$ cat config.mk
export PLATFORM = ihp-sg13g2
export DESIGN_NAME = univ_reg
export DESIGN_NICKNAME = d
export VERILOG_FILES = /design/src/rtl/univ_reg.sv
export SDC_FILE = /design/constraint.sdc
export NUM_CORES = 1
export LEC_CHECK = 0
export ABC_AREA = 1
export BUFFER_PORTS_ARGS = -buffer_cell sg13g2_buf_2
export CAP_MARGIN = 25
export CORE_UTILIZATION = 45
export DETAILED_ROUTE_END_ITERATION = 12
export PLACE_DENSITY_LB_ADDON = 0.12
export SYNTH_ARGS = -nofsm -noshare
export SYNTH_HDL_FRONTEND = slang
export SYNTH_SLANG_ARGS = --single-unit
$ cat constraint.sdc
create_clock -name clk -period 1 [get_ports clk]
set_clock_uncertainty 0.2 [all_clocks]
set_input_delay 0.1 -clock clk [delete_from_list [all_inputs] [get_ports clk]]
set_output_delay 0.1 -clock clk [all_outputs]
set_load 0.01 [all_outputs]
$ cat src/rtl/univ_reg.sv
// Universal shift register: parallel load, single-bit shift/rotate, and
// multi-cycle shift-by-N sequenced by a small IDLE/RUN state machine.
module univ_reg #(
  parameter int WIDTH = 32,
  parameter int AMT_W = 5
) (
  input  logic             clk,
  input  logic             R,
  input  logic             en,
  input  logic [2:0]       op,
  input  logic [WIDTH-1:0] in,
  input  logic             sin,
  input  logic [AMT_W-1:0] amt,
  output logic [WIDTH-1:0] out,
  output logic             sout,
  output logic             busy,
  output logic             done
);

  typedef enum logic [2:0] {
    OP_HOLD  = 3'b000,
    OP_LOAD  = 3'b001,
    OP_SHL   = 3'b010,
    OP_SHR   = 3'b011,
    OP_ROL   = 3'b100,
    OP_ROR   = 3'b101,
    OP_SHL_N = 3'b110,
    OP_SHR_N = 3'b111
  } op_t;

  typedef enum logic {
    IDLE = 1'b0,
    RUN  = 1'b1
  } state_t;

  state_t           state_q, state_d;
  logic [AMT_W-1:0] count_q, count_d;
  logic             dir_q, dir_d;      // 1 = shift right during RUN
  logic [WIDTH-1:0] out_q, out_d;
  logic             sout_q, sout_d;
  logic             done_q, done_d;

  always_comb begin
    state_d = state_q;
    count_d = count_q;
    dir_d   = dir_q;
    out_d   = out_q;
    sout_d  = sout_q;
    done_d  = 1'b0;

    if (en) begin
      if (state_q == IDLE) begin
        case (op_t'(op))
          OP_LOAD: out_d = in;
          OP_SHL: begin
            out_d  = {out_q[WIDTH-2:0], sin};
            sout_d = out_q[WIDTH-1];
          end
          OP_SHR: begin
            out_d  = {sin, out_q[WIDTH-1:1]};
            sout_d = out_q[0];
          end
          OP_ROL: begin
            out_d  = {out_q[WIDTH-2:0], out_q[WIDTH-1]};
            sout_d = out_q[WIDTH-1];
          end
          OP_ROR: begin
            out_d  = {out_q[0], out_q[WIDTH-1:1]};
            sout_d = out_q[0];
          end
          OP_SHL_N: begin
            state_d = RUN;
            count_d = amt;
            dir_d   = 1'b0;
          end
          OP_SHR_N: begin
            state_d = RUN;
            count_d = amt;
            dir_d   = 1'b1;
          end
          default: ;
        endcase
      end else if (count_q != '0) begin
        count_d = count_q - AMT_W'(1);
        if (dir_q) begin
          out_d  = {sin, out_q[WIDTH-1:1]};
          sout_d = out_q[0];
        end else begin
          out_d  = {out_q[WIDTH-2:0], sin};
          sout_d = out_q[WIDTH-1];
        end
      end else begin
        // Terminal RUN cycle spends no shift; it only retires the op.
        state_d = IDLE;
        done_d  = 1'b1;
      end
    end
  end

  always_ff @(posedge clk) begin
    if (R) begin
      state_q <= IDLE;
      count_q <= '0;
      dir_q   <= 1'b0;
      out_q   <= '0;
      sout_q  <= 1'b0;
      done_q  <= 1'b0;
    end else begin
      state_q <= state_d;
      count_q <= count_d;
      dir_q   <= dir_d;
      out_q   <= out_d;
      sout_q  <= sout_d;
      done_q  <= done_d;
    end
  end

  assign out  = out_q;
  assign sout = sout_q;
  assign busy = (state_q == RUN);
  assign done = done_q;

endmodule

==> results of run 1 <==
[through the flow]
step / setup TNS, ns / setup WS, ns
2_1_floorplan: -4.679 / -0.1465
3_3_place_gp: -10.92 / -0.3497
3_5_place_dp: -11.55 / -0.3898
4_1_cts: -6.931 / -0.2017
5_1_grt: -11.00 / -0.3156
6_report: -7.913 / -0.2473
[power by group through the flow]
| stage | Clock [mW] | Sequential (mW) | Combinational, mW |
|---|---|---|---|
| finish | 0.786 | 2.51 | 1.34 |
| detailed placement | 0 | 2.54 | 1.13 |
| floorplan | 0 | 2.54 | 0.656 |
| CTS | 0.816 | 2.51 | 1.27 |
| global placement | 0 | 2.54 | 1.12 |
| global route | 0.878 | 2.53 | 1.47 |
[registers in the layout, summed over array words and instances, names as in the netlist]
name,flops
busy,1
out,32
dir_q,1
done,1
count_q,5
sout,1
[layer usage]
layer / wire length, um / vias to the layer above / GRT usage, % / share of wire (%)
Metal5: 0 / - / 0 / 0
Metal3: 6506 / 178 / 13.83 / 41
Metal4: 876 / 0 / 0.1019 / 5.5
Metal2: 8426 / 1854 / 24.81 / 53
Metal1: - / 2167 / - / -
[timing repair]
item                                    4_1_cts  5_1_grt
setup buffers                                 7        8
pin swaps                                    15       17
endpoints found under the setup margin       42       48
hold buffers                                 39        0
resized for setup                            20       33
endpoints found under the hold margin        39        0
[tightest hold or removal path: stages]
cell and delay (ns):
sg13g2_buf_2 0.07, sg13g2_inv_1 0.07, sg13g2_buf_1 0.12, sg13g2_a21oi_1 0.08
[logic make-up after synthesis]
group                  after synthesis  synth area share [%]
AO/OA/AOI/OAI                      144                 22.69
XOR/XNOR                             2                0.4838
buffers and inverters               84                 11.61
flip-flops                          41                 33.47
other                                1                0.1209
AND/OR/NAND/NOR                    238                 31.63
[final timing paths]
check / depth (start not counted) / slack (ns) / endpoint / from
worst max-delay path: 8 / -0.25 / out[6] / count_q[3]
worst min-delay path: 4 / 0.04 / dir_q / op[0]
worst max register to register: 8 / -0.25 / out[6] / count_q[3]
worst min register to register: 2 / 0.12 / count_q[4] / count_q[4]
[final cells by class]
type	count	area [um^2]	area share (%)
tie	41	297.6	3.331
timing repair buffer	232	2798	31.32
clock inverter	7	38.10	0.4266
clock buffer	9	130.6	1.463
inverter	43	243.1	2.722
multi-input combinational	384	3404	38.11
sequential	41	2021	22.63
[cell usage after synthesis (2+ instances only)]
master	number	area (um^2)
sg13g2_nand2_1	109	791.1
sg13g2_o21ai_1	85	771.1
sg13g2_nor2_1	43	312.1
sg13g2_inv_1	42	228.6
sg13g2_dfrbpq_1	41	2009
sg13g2_nand3_1	39	353.8
sg13g2_nor2b_1	34	308.4
sg13g2_a22oi_1	31	336.3
sg13g2_a21oi_1	28	254.0
sg13g2_buf_1	19	137.9
sg13g2_buf_2	11	99.79
sg13g2_buf_8	7	165.1
sg13g2_buf_4	4	58.06
sg13g2_nand2b_1	4	36.29
sg13g2_nor3_1	3	27.22
sg13g2_nor2_2	2	21.77
==> summary.txt, run 1 <==
=================================================================================
CTS H-tree lvls ....................................................            3
Antenna-violating nets left ........................................            0
Violated checks .................................................... setup timing
Final critical-path required period ................................     1.247 ns
Routed WL per cell .................................................     20.88 um
Post-layout util ...................................................       68.38%
TritonCTS clock tree ...............................................        built
Remaining global-route overflow ....................................            0
Horizontal extent of the die .......................................     150.5 um
I/O pin count ......................................................           79
Area Growth Syn to Fin .............................................       48.82%
Number of port buffers .............................................           78
Residual DRC count .................................................            0
Register share of total power ......................................        54.1%
Worst endpoint data arrival time ...................................      1.16 ns
Switching fraction of total power ..................................       25.81%
Category of the most critical setup path ...........................      reg2reg
Leading cell types in the layout, fill and taps excluded ........... 114 x sg13g2_buf_2, 93 x sg13g2_nand2_1, 85 x sg13g2_o21ai_1, 49 x sg13g2_buf_1, 47 x sg13g2_inv_1
Hold Worst Slack ...................................................   0.03740 ns
Synthesized netlist cell count .....................................          510
Net load switching power ...........................................     1.198 mW
Sink count of the clock tree .......................................           41
Kind of capture point of the worst setup path ......................    flip-flop
Slowest cell on crit path .......................................... sg13g2_dfrbpq_1
Number of nets in the final layout .................................          796
Total routed wirelength ............................................     15810 um
# Taps .............................................................            0
Count of different cell masters after synthesis ....................           24
MaxCap Viol Count ..................................................            0
Dpl cells ..........................................................          693
Num CTS Buffers ....................................................            9
Part of the total power dissipated in combinational logic ..........        28.9%
Sum of net half-perimeters after detailed placement ................     11730 um
Cell internal power dissipation ....................................     3.443 mW
Max transition margin ..............................................       92.22%
Flip-flop and latch count after synthesis ..........................           41
Final cell area excluding filler cells .............................    8932 um^2
Wire length of the first global-routing pass .......................     24570 um
Cell at the root of the clock tree ................................. sg13g2_buf_4
Detailed Route Iter0 Violations ....................................          392
Gpl congestion .....................................................       0.5237
DR pass1 iterations ................................................            5
Max rail drop VDD ..................................................     14.63 mV
Largest fanout of any net on the critical path .....................            8
Total power draw ...................................................     4.641 mW
Largest net degree at the start of global routing ..................            9
Filler-free cell count of the finished design ......................          757
Final count of hold timing violations ..............................            0
Setup repair after global routing missed its margin ................          yes
Worst-case clock buffer depth ......................................            2
Cell Pwr Density ................................................... 519.5 nW/um^2
Total routing usage reported by global routing .....................       9.370%
Status ............................................................. finished with violations
Maximum cell stage delay along the critical path ...................      0.19 ns
Worst slew pin tran ................................................    0.1951 ns
Post-detailed-route via-to-cell ratio ..............................        5.547
Sequential-to-total area share from yosys stat .....................       33.47%
FP Rows ............................................................           30
Critical path startpoint category ..................................    flip-flop
Warnings, synthesis ................................................            1
Final worst path period share ......................................       124.7%
Cell area after technology mapping .................................    6002 um^2
Cell chain of the critical path .................................... nor2_2, nand4_1, nand2_2, nor2b_2, buf_8, buf_16, o21ai_1, nor2_2
Core footprint .....................................................   13060 um^2
Number of inserted filler cells in the final layout ................          715
Final setup viols ..................................................           41
Diodes inserted ....................................................            0
Effective utilization at floorplan .................................       45.94%
Pins over their fanout limit .......................................            0
Proportion of power drawn by the clock network .....................        16.9%
Detailed-route via count ...........................................         4199
Commonest non-fill, non-tap cell in the layout ..................... sg13g2_buf_2
Family with the most delay on the worst path ....................... simple AND/OR/NAND/NOR gates
Achievable clock frequency .........................................   0.8017 GHz
Share of post-route cells with drive strength above 1 ..............       25.63%
Full die area ......................................................   22650 um^2
Overall die height .................................................     150.5 um
Worst setup slack after layout .....................................   -0.2473 ns
Clock slew seen by the registers of the worst setup and hold paths .      0.05 ns
Buffers and inverters on the worst path ............................            2
Cell area after placement ..........................................    7766 um^2
Classification of the worst-slack hold path ........................       in2reg
Syn_area_per_cell ..................................................   11.77 um^2
Data required time at the worst endpoint ...........................      0.91 ns
Skew-Pair Late Insertion Delay .....................................      0.24 ns
Number of global-route vias before repair ..........................         4036
Most common flop cell mapped by yosys .............................. sg13g2_dfrbpq_1
Leakage ............................................................     317.1 nW
Most used cell along the critical path ............................. sg13g2_nor2_2
Max Slew Vio Count .................................................            0
Antenna violations before repair ...................................            0
=================================================================================
(Power assumes the default switching activity.)
==> run 2, diff against run 1 <==
--- a/config.mk
+++ b/config.mk
@@ -8,7 +8,7 @@
 export ABC_AREA = 1
 export BUFFER_PORTS_ARGS = -buffer_cell sg13g2_buf_2
 export CAP_MARGIN = 25
-export CORE_UTILIZATION = 45
+export CORE_UTILIZATION = 51
 export DETAILED_ROUTE_END_ITERATION = 12
 export PLACE_DENSITY_LB_ADDON = 0.12
 export SYNTH_ARGS = -nofsm -noshare
==> run 2 against run 1 <==
- the flow still finishes with violations (setup timing)
- cell count rose by 0.13%
- worst setup slack got worse by 0.063 ns
- combinational power barely moved
- non-clock buffer count rose by 1
- flip-flop and latch count did not move
- critical endpoint is now out[1]
- largest cell class unchanged
==> summary.txt, run 2 (synthesized netlist as in run 1, its figures left out) <==
==================================================================================
Status .............................................................. finished with violations   unchanged
Violated checks ..................................................... setup timing   unchanged
CTS H-tree lvls .....................................................            3   unchanged
Setup repair after global routing missed its margin .................          yes   unchanged
Category of the most critical setup path ............................      reg2reg   unchanged
Gpl congestion ......................................................       0.4941   was 0.5237
Routed WL per cell ..................................................     21.38 um   was 20.88 um
Metal2 routed wirelength after detailed routing .....................      8353 um   was 8426 um
Critical path startpoint category ...................................    flip-flop   unchanged
Cell internal power dissipation .....................................     3.444 mW   was 3.443 mW
Worst-case clock buffer depth .......................................            2   unchanged
Part of the total power dissipated in combinational logic ...........        28.9%   about the same
Number of port buffers ..............................................           78   unchanged
Number of nets in the final layout ..................................          797   was 796
Num CTS Buffers .....................................................            9   unchanged
I/O pin count .......................................................           79   unchanged
Register share of total power .......................................        54.1%   about the same
Worst setup slack after layout ......................................   -0.3107 ns   was -0.2473 ns
Sum of negative setup slack .........................................    -10.24 ns   was -7.913 ns
Hold Worst Slack ....................................................   0.02966 ns   was 0.03740 ns
Classification of the worst-slack hold path .........................       in2reg   unchanged
Achievable clock frequency ..........................................   0.7630 GHz   was 0.8017 GHz
Launch point of the critical path ...................................   count_q[4]   was count_q[3]
Final count of hold timing violations ...............................            0   unchanged
Hold path start .....................................................       amt[2]   was op[0]
Leakage .............................................................     222.1 nW   was 317.1 nW
Total routing usage reported by global routing ......................       10.67%   was 9.370%
Overall die height ..................................................     143.5 um   was 150.5 um
Net load switching power ............................................     1.200 mW   was 1.198 mW
Wire length of the first global-routing pass ........................     25210 um   was 24570 um
Proportion of power drawn by the clock network ......................        17.0%   was 16.9%
Detailed Route Iter0 Violations .....................................          429   was 392
Detailed-route via count ............................................         4267   was 4199
Number of global-route vias before repair ...........................         4044   was 4036
Switching fraction of total power ...................................       25.84%   was 25.81%
Effective utilization at floorplan ..................................       52.51%   was 45.94%
Max Slew Vio Count ..................................................            0   unchanged
FP Rows .............................................................           28   was 30
Worst endpoint data arrival time ....................................      1.23 ns   was 1.16 ns
Total routed wirelength .............................................     16210 um   was 15810 um
Core footprint ......................................................   11430 um^2   was 13060 um^2
Sum of net half-perimeters after detailed placement .................     11870 um   was 11730 um
Worst-case reg-to-reg path depth ....................................            9   was 8
Final critical-path required period .................................     1.311 ns   was 1.247 ns
Horizontal extent of the die ........................................     143.5 um   was 150.5 um
Antenna violations before repair ....................................            0   unchanged
Leading cell types in the layout, fill and taps excluded ............ 104 x sg13g2_nand2_1, 100 x sg13g2_buf_2, 85 x sg13g2_o21ai_1, 55 x sg13g2_buf_1, 47 x sg13g2_inv_1   was 114 x sg13g2_buf_2, 93 x sg13g2_nand2_1, 85 x sg13g2_o21ai_1, 49 x sg13g2_buf_1, 47 x sg13g2_inv_1
Detailed-routed wire length on Metal3 ...............................      6759 um   was 6506 um
Final setup viols ...................................................           41   unchanged
Metal4 routed wirelength ............................................      1069 um   was 876 um
MaxCap Viol Count ...................................................            0   unchanged
Antenna-violating nets left .........................................            0   unchanged
Kind of capture point of the worst setup path .......................    flip-flop   unchanged
Total power draw ....................................................     4.645 mW   was 4.641 mW
TritonCTS clock tree ................................................        built   unchanged
Endpoint of the lowest-slack register-to-register path ..............       out[1]   was out[6]
Largest net degree at the start of global routing ...................            9   unchanged
Share of post-route cells with drive strength above 1 ...............       22.69%   was 25.63%
Largest fanout of any net on the critical path ......................            8   unchanged
Pins over their fanout limit ........................................            0   unchanged
Final worst path period share .......................................       131.1%   was 124.7%
Area Growth Syn to Fin ..............................................       47.79%   was 48.82%
Clock slew seen by the registers of the worst setup and hold paths ..      0.05 ns   about the same
Max transition margin ...............................................       93.05%   was 92.22%
Sink count of the clock tree ........................................           41   unchanged
Max rail drop VDD ...................................................     9.540 mV   was 14.63 mV
Residual DRC count ..................................................            0   unchanged
Worst slew pin tran .................................................    0.1743 ns   was 0.1951 ns
Post-detailed-route via-to-cell ratio ...............................        5.629   was 5.547
Cell Pwr Density .................................................... 523.6 nW/um^2   was 519.5 nW/um^2
Worst r2r src .......................................................   count_q[4]   was count_q[3]
Data required time at the worst endpoint ............................      0.91 ns   about the same
Commonest non-fill, non-tap cell in the layout ...................... sg13g2_nand2_1   was sg13g2_buf_2
Full die area .......................................................   20590 um^2   was 22650 um^2
Skew-Pair Late Insertion Delay ......................................      0.23 ns   was 0.24 ns
Flip-flop count of the largest register, all copies and words added .           32   unchanged
Remaining global-route overflow .....................................            0   unchanged
Cell at the root of the clock tree .................................. sg13g2_buf_4   unchanged
Diodes inserted .....................................................            0   unchanged
Number of inserted filler cells in the final layout .................          563   was 715
Worst-case register-to-register setup slack .........................     -0.31 ns   was -0.25 ns
# Taps ..............................................................            0   unchanged
Worst hold path endpoint ............................................   count_q[2]   was dir_q
DR pass1 iterations .................................................            4   was 5
Cells on Worst Hold Path ............................................            5   was 4
==================================================================================
## run 2: cell types whose count changed in the layout (fill, tap and decap cells not counted), moves of 2 or more
| cell | change |
|---|---|
| sg13g2_buf_8 | +7 |
| sg13g2_dlygate4sd3_1 | +4 |
| sg13g2_nand2_1 | +11 |
| sg13g2_buf_4 | +2 |
| sg13g2_buf_16 | -4 |
| sg13g2_buf_1 | +6 |
| sg13g2_nand2_2 | -11 |
| sg13g2_buf_2 | -14 |
## run 2: repair_timing
item	4_1_cts	5_1_grt
hold buffers	41	3
endpoints found under the hold margin	39	3
pin swaps	17	15
setup buffers	2	6
setup endpoints to repair	41	44
resized for setup	13	20
## run 2: worst max path at each step
stage | slack, ns | endpoint
6_report | -0.31 | out[1]
5_1_grt | -0.37 | out[1]
4_1_cts | -0.26 | out[1]
3_5_place_dp | -0.37 | out[4]
3_3_place_gp | -0.37 | out[4]
2_1_floorplan | -0.15 | out[29]
## run 2: layout make-up
cell class                 count  area, um^2  area share, %
sequential                    41        2021          22.79
timing repair buffer         233        2792          31.48
inverter                      43       239.5          2.700
multi-input combinational    384        3351          37.78
clock buffer                   9       130.6          1.473
clock inverter                 7       38.10         0.4295
tie                           41       297.6          3.354
## run 2: critical path, stage by stage (launching register included)
cell and delay, ns:
sg13g2_dfrbpq_2 0.20, sg13g2_nor2_2 0.06, sg13g2_nand4_1 0.19, sg13g2_nand2_2 0.09, sg13g2_nor2b_2 0.05, sg13g2_buf_8 0.09, sg13g2_buf_16 0.08, sg13g2_buf_8 0.07
sg13g2_o21ai_1 0.12, sg13g2_nor2_2 0.05
## run 2: metrics by stage
stage	setup WS (ns)	area (um^2)	utilization [%]	instances
final	-0.3107	8871	77.60	758
after detailed placement	-0.3695	7740	67.71	693
after CTS	-0.2583	8722	76.30	752
after floorplan	-0.1465	6407	-	550
after global placement	-0.3680	7740	67.71	693
after global routing	-0.3665	8871	77.60	758
## run 2: routing by layer
metal | vias up | track usage, % | part of all wire, %
Metal1 | 2171 | - | -
Metal2 | 1866 | 28.53 | 52
Metal3 | 226 | 15.58 | 42
Metal4 | 4 | 0.06814 | 6.6
Metal5 | - | 0 | 0.14
## run 2: power groups by stage
stage | combinational (mW) | sequential [mW] | clock [mW]
CTS | 1.29 | 2.51 | 0.817
finish | 1.34 | 2.51 | 0.788
detailed placement | 1.13 | 2.54 | 0
floorplan | 0.656 | 2.54 | 0
global route | 1.46 | 2.53 | 0.893
global placement | 1.11 | 2.53 | 0
==> run 3, diff against run 2 <==
--- a/config.mk
+++ b/config.mk
@@ -6,10 +6,10 @@
 export NUM_CORES = 1
 export LEC_CHECK = 0
 export ABC_AREA = 1
-export BUFFER_PORTS_ARGS = -buffer_cell sg13g2_buf_2
 export CAP_MARGIN = 25
-export CORE_UTILIZATION = 51
+export CORE_UTILIZATION = 55
 export DETAILED_ROUTE_END_ITERATION = 12
+export DONT_BUFFER_PORTS = 1
 export PLACE_DENSITY_LB_ADDON = 0.12
 export SYNTH_ARGS = -nofsm -noshare
 export SYNTH_HDL_FRONTEND = slang
==> run 3 against run 2 <==
- the run ends with hold timing, setup timing unresolved
- critical path depth decreased by 1
- sequential share of layout area increased by 0.94 points
- routed wire length down 1.5%
- hold slack got worse by 0.13 ns
- clock power fell by 2%
- global-route usage up 0.36 points
- via count fell by 3.0%
- sequential power about the same
- worst setup slack better by 0.038 ns
- fmax rose by 3.0%
- power is 1.3% lower
- register-to-register slack improved by 0.04 ns
- largest cell class unchanged
- largest power group unchanged
==> summary.txt, run 3 (synthesized netlist as in run 1, its figures left out) <==
==================================================================================
Sum of net half-perimeters after detailed placement .................     11370 um   was 11870 um
TritonCTS clock tree ................................................        built   unchanged
Total routed wirelength .............................................     15950 um   was 16210 um
Pins over their fanout limit ........................................            0   unchanged
Setup repair after global routing missed its margin .................          yes   unchanged
Metal4 routed wirelength ............................................      1343 um   was 1069 um
Cell area after placement ...........................................    7301 um^2   was 7740 um^2
Net load switching power ............................................     1.176 mW   was 1.200 mW
Cell Pwr Density .................................................... 538.7 nW/um^2   was 523.6 nW/um^2
Most Used Layer, Global Route .......................................       Metal2   unchanged
Post-detailed-route via-to-cell ratio ...............................        5.902   was 5.629
Commonest non-fill, non-tap cell in the layout ...................... sg13g2_nand2_1   unchanged
Worst endpoint data arrival time ....................................      1.19 ns   was 1.23 ns
Overall die height ..................................................     139.5 um   was 143.5 um
Number of inserted filler cells in the final layout .................          449   was 563
Leakage .............................................................     203.8 nW   was 222.1 nW
Wire length of the first global-routing pass ........................     24610 um   was 25210 um
Antenna-violating nets left .........................................            0   unchanged
Leading cell types in the layout, fill and taps excluded ............ 90 x sg13g2_nand2_1, 85 x sg13g2_o21ai_1, 65 x sg13g2_buf_1, 45 x sg13g2_inv_1   was 104 x sg13g2_nand2_1, 100 x sg13g2_buf_2, 85 x sg13g2_o21ai_1, 55 x sg13g2_buf_1, 47 x sg13g2_inv_1
Diodes inserted .....................................................            0   unchanged
Flip-flop count of the largest register, all copies and words added .           32   unchanged
Final count of hold timing violations ...............................           32   was 0
Full die area .......................................................   19450 um^2   was 20590 um^2
Achievable clock frequency ..........................................   0.7860 GHz   was 0.7630 GHz
Hold Worst Slack ....................................................   -0.1020 ns   was 0.02966 ns
GR Metal4 Demand/Resource ...........................................      0.7186%   was 0.06814%
Total routing usage reported by global routing ......................       11.02%   was 10.67%
Final cell area excluding filler cells ..............................    8513 um^2   was 8871 um^2
Dpl cells ...........................................................          634   was 693
Number of port buffers ..............................................            0   was 78
Largest fanout of any net on the critical path ......................            8   unchanged
Cell at the root of the clock tree .................................. sg13g2_buf_4   unchanged
Residual DRC count ..................................................            0   unchanged
Status .............................................................. finished with violations   unchanged
Remaining global-route overflow .....................................            0   unchanged
Critical path startpoint category ...................................    flip-flop   unchanged
Kind of capture point of the worst setup path .......................    flip-flop   unchanged
Worst slew pin tran .................................................    0.1740 ns   was 0.1743 ns
MaxCap Viol Count ...................................................            0   unchanged
Metal2 track demand over resource ...................................       30.44%   was 28.53%
Detailed Route Iter0 Violations .....................................          440   was 429
Worst-case register-to-register setup slack .........................     -0.27 ns   was -0.31 ns
Gpl congestion ......................................................       0.5027   was 0.4941
Core footprint ......................................................   10630 um^2   was 11430 um^2
Worst setup slack after layout ......................................   -0.2722 ns   was -0.3107 ns
Post-layout util ....................................................       80.08%   was 77.60%
Final setup viols ...................................................           41   unchanged
I/O pin count .......................................................           79   unchanged
Horizontal extent of the die ........................................     139.5 um   was 143.5 um
CTS H-tree lvls .....................................................            3   unchanged
Max Slew Vio Count ..................................................            0   unchanged
Cell internal power dissipation .....................................     3.410 mW   was 3.444 mW
Area Growth Syn to Fin ..............................................       41.84%   was 47.79%
Worst-case clock buffer depth .......................................            2   unchanged
# Taps ..............................................................            0   unchanged
Total power draw ....................................................     4.586 mW   was 4.645 mW
FP Rows .............................................................           27   was 28
Switching fraction of total power ...................................       25.65%   was 25.84%
Register share of total power .......................................        54.6%   was 54.1%
Final critical-path required period .................................     1.272 ns   was 1.311 ns
Sink count of the clock tree ........................................           41   unchanged
Violated checks ..................................................... hold timing, setup timing   was setup timing
Metal2 routed wirelength after detailed routing .....................      8451 um   was 8353 um
Max transition margin ...............................................       93.06%   was 93.05%
Number of nets in the final layout ..................................          740   was 797
Worst slack after detailed placement ................................   -0.2534 ns   was -0.3695 ns
Number of global-route vias before repair ...........................         3856   was 4044
Max rail drop VDD ...................................................     7.477 mV   was 9.540 mV
Detailed-route via count ............................................         4137   was 4267
DR pass1 iterations .................................................            5   was 4
Classification of the worst-slack hold path .........................       in2reg   unchanged
Effective utilization at floorplan ..................................       56.46%   was 52.51%
Antenna violations before repair ....................................            0   unchanged
Share of post-route cells with drive strength above 1 ...............       17.69%   was 22.69%
Largest net degree at the start of global routing ...................           34   was 9
Filler-free cell count of the finished design .......................          701   was 758
Part of the total power dissipated in combinational logic ...........        28.5%   was 28.9%
Detailed-routed wire length on Metal3 ...............................      6130 um   was 6759 um
Proportion of power drawn by the clock network ......................        16.9%   was 17.0%
Routed WL per cell ..................................................     22.76 um   was 21.38 um
Category of the most critical setup path ............................      reg2reg   unchanged
Skew-Pair Late Insertion Delay ......................................      0.23 ns   about the same
Data required time at the worst endpoint ............................      0.92 ns   was 0.91 ns
Sum of negative setup slack .........................................    -9.192 ns   was -10.24 ns
Clock slew seen by the registers of the worst setup and hold paths ..      0.05 ns   about the same
Final worst path period share .......................................       127.2%   was 131.1%
Global-route Metal3 utilization .....................................       14.96%   was 15.58%
Num CTS Buffers .....................................................            9   unchanged
==================================================================================
run 3: cell count changes in the layout (fill, tap and decap cells not counted), sizes merged:
| cell | before | now |
|---|---|---|
| buf | 199 | 143 |
| dlygate4sd2 | 0 | 1 |
| dlygate4sd3 | 43 | 41 |
run 3: worst paths after layout:
check	endpoint	start	depth (start not counted)
hold reg to reg	out[16]	out[16]	2
setup / recovery	out[5]	count_q[4]	8
hold / removal	out[0]	op[0]	4
setup reg to reg	out[5]	count_q[4]	8
run 3: worst max-delay path: stages, from the launching register on:
cell and delay (ns):
sg13g2_dfrbpq_2 0.20, sg13g2_nor2_2 0.07, sg13g2_nand4_1 0.19, sg13g2_nand2_2 0.08, sg13g2_nor2b_2 0.07, sg13g2_buf_8 0.10
sg13g2_buf_16 0.08, sg13g2_o21ai_1 0.11, sg13g2_nor2_2 0.06
run 3: power by group through the flow:
stage	sequential [mW]	clock, mW	combinational [mW]
finish	2.51	0.774	1.31
global route	2.52	0.869	1.42
CTS	2.50	0.789	1.24
detailed placement	2.53	0	1.06
global placement	2.53	0	1.04
floorplan	2.54	0	0.656
run 3: what timing repair did:
action                                  CTS  global route
gates cloned                              0             0
pin swaps                                20            17
gates resized for setup                  33            31
endpoints found under the setup margin   41            42
setup buffers                             9             2
hold buffers                             41             2
endpoints found under the hold margin    41            28
run 3: final cells by class:
cell class | instances | area [um^2] | share of cell area [%]
Multi-Input combinational cell | 384 | 3418 | 40.15
Timing Repair Buffer | 176 | 2362 | 27.75
Sequential cell | 41 | 2019 | 23.72
Tie cell | 41 | 297.6 | 3.495
Inverter | 43 | 246.8 | 2.899
Clock buffer | 9 | 130.6 | 1.535
Clock inverter | 7 | 38.10 | 0.4476
run 3: per-layer routing:
layer / up-vias / share of wire, %
Metal1: 2055 / -
Metal2: 1849 / 53
Metal5: - / 0.18
Metal4: 2 / 8.4
Metal3: 231 / 38
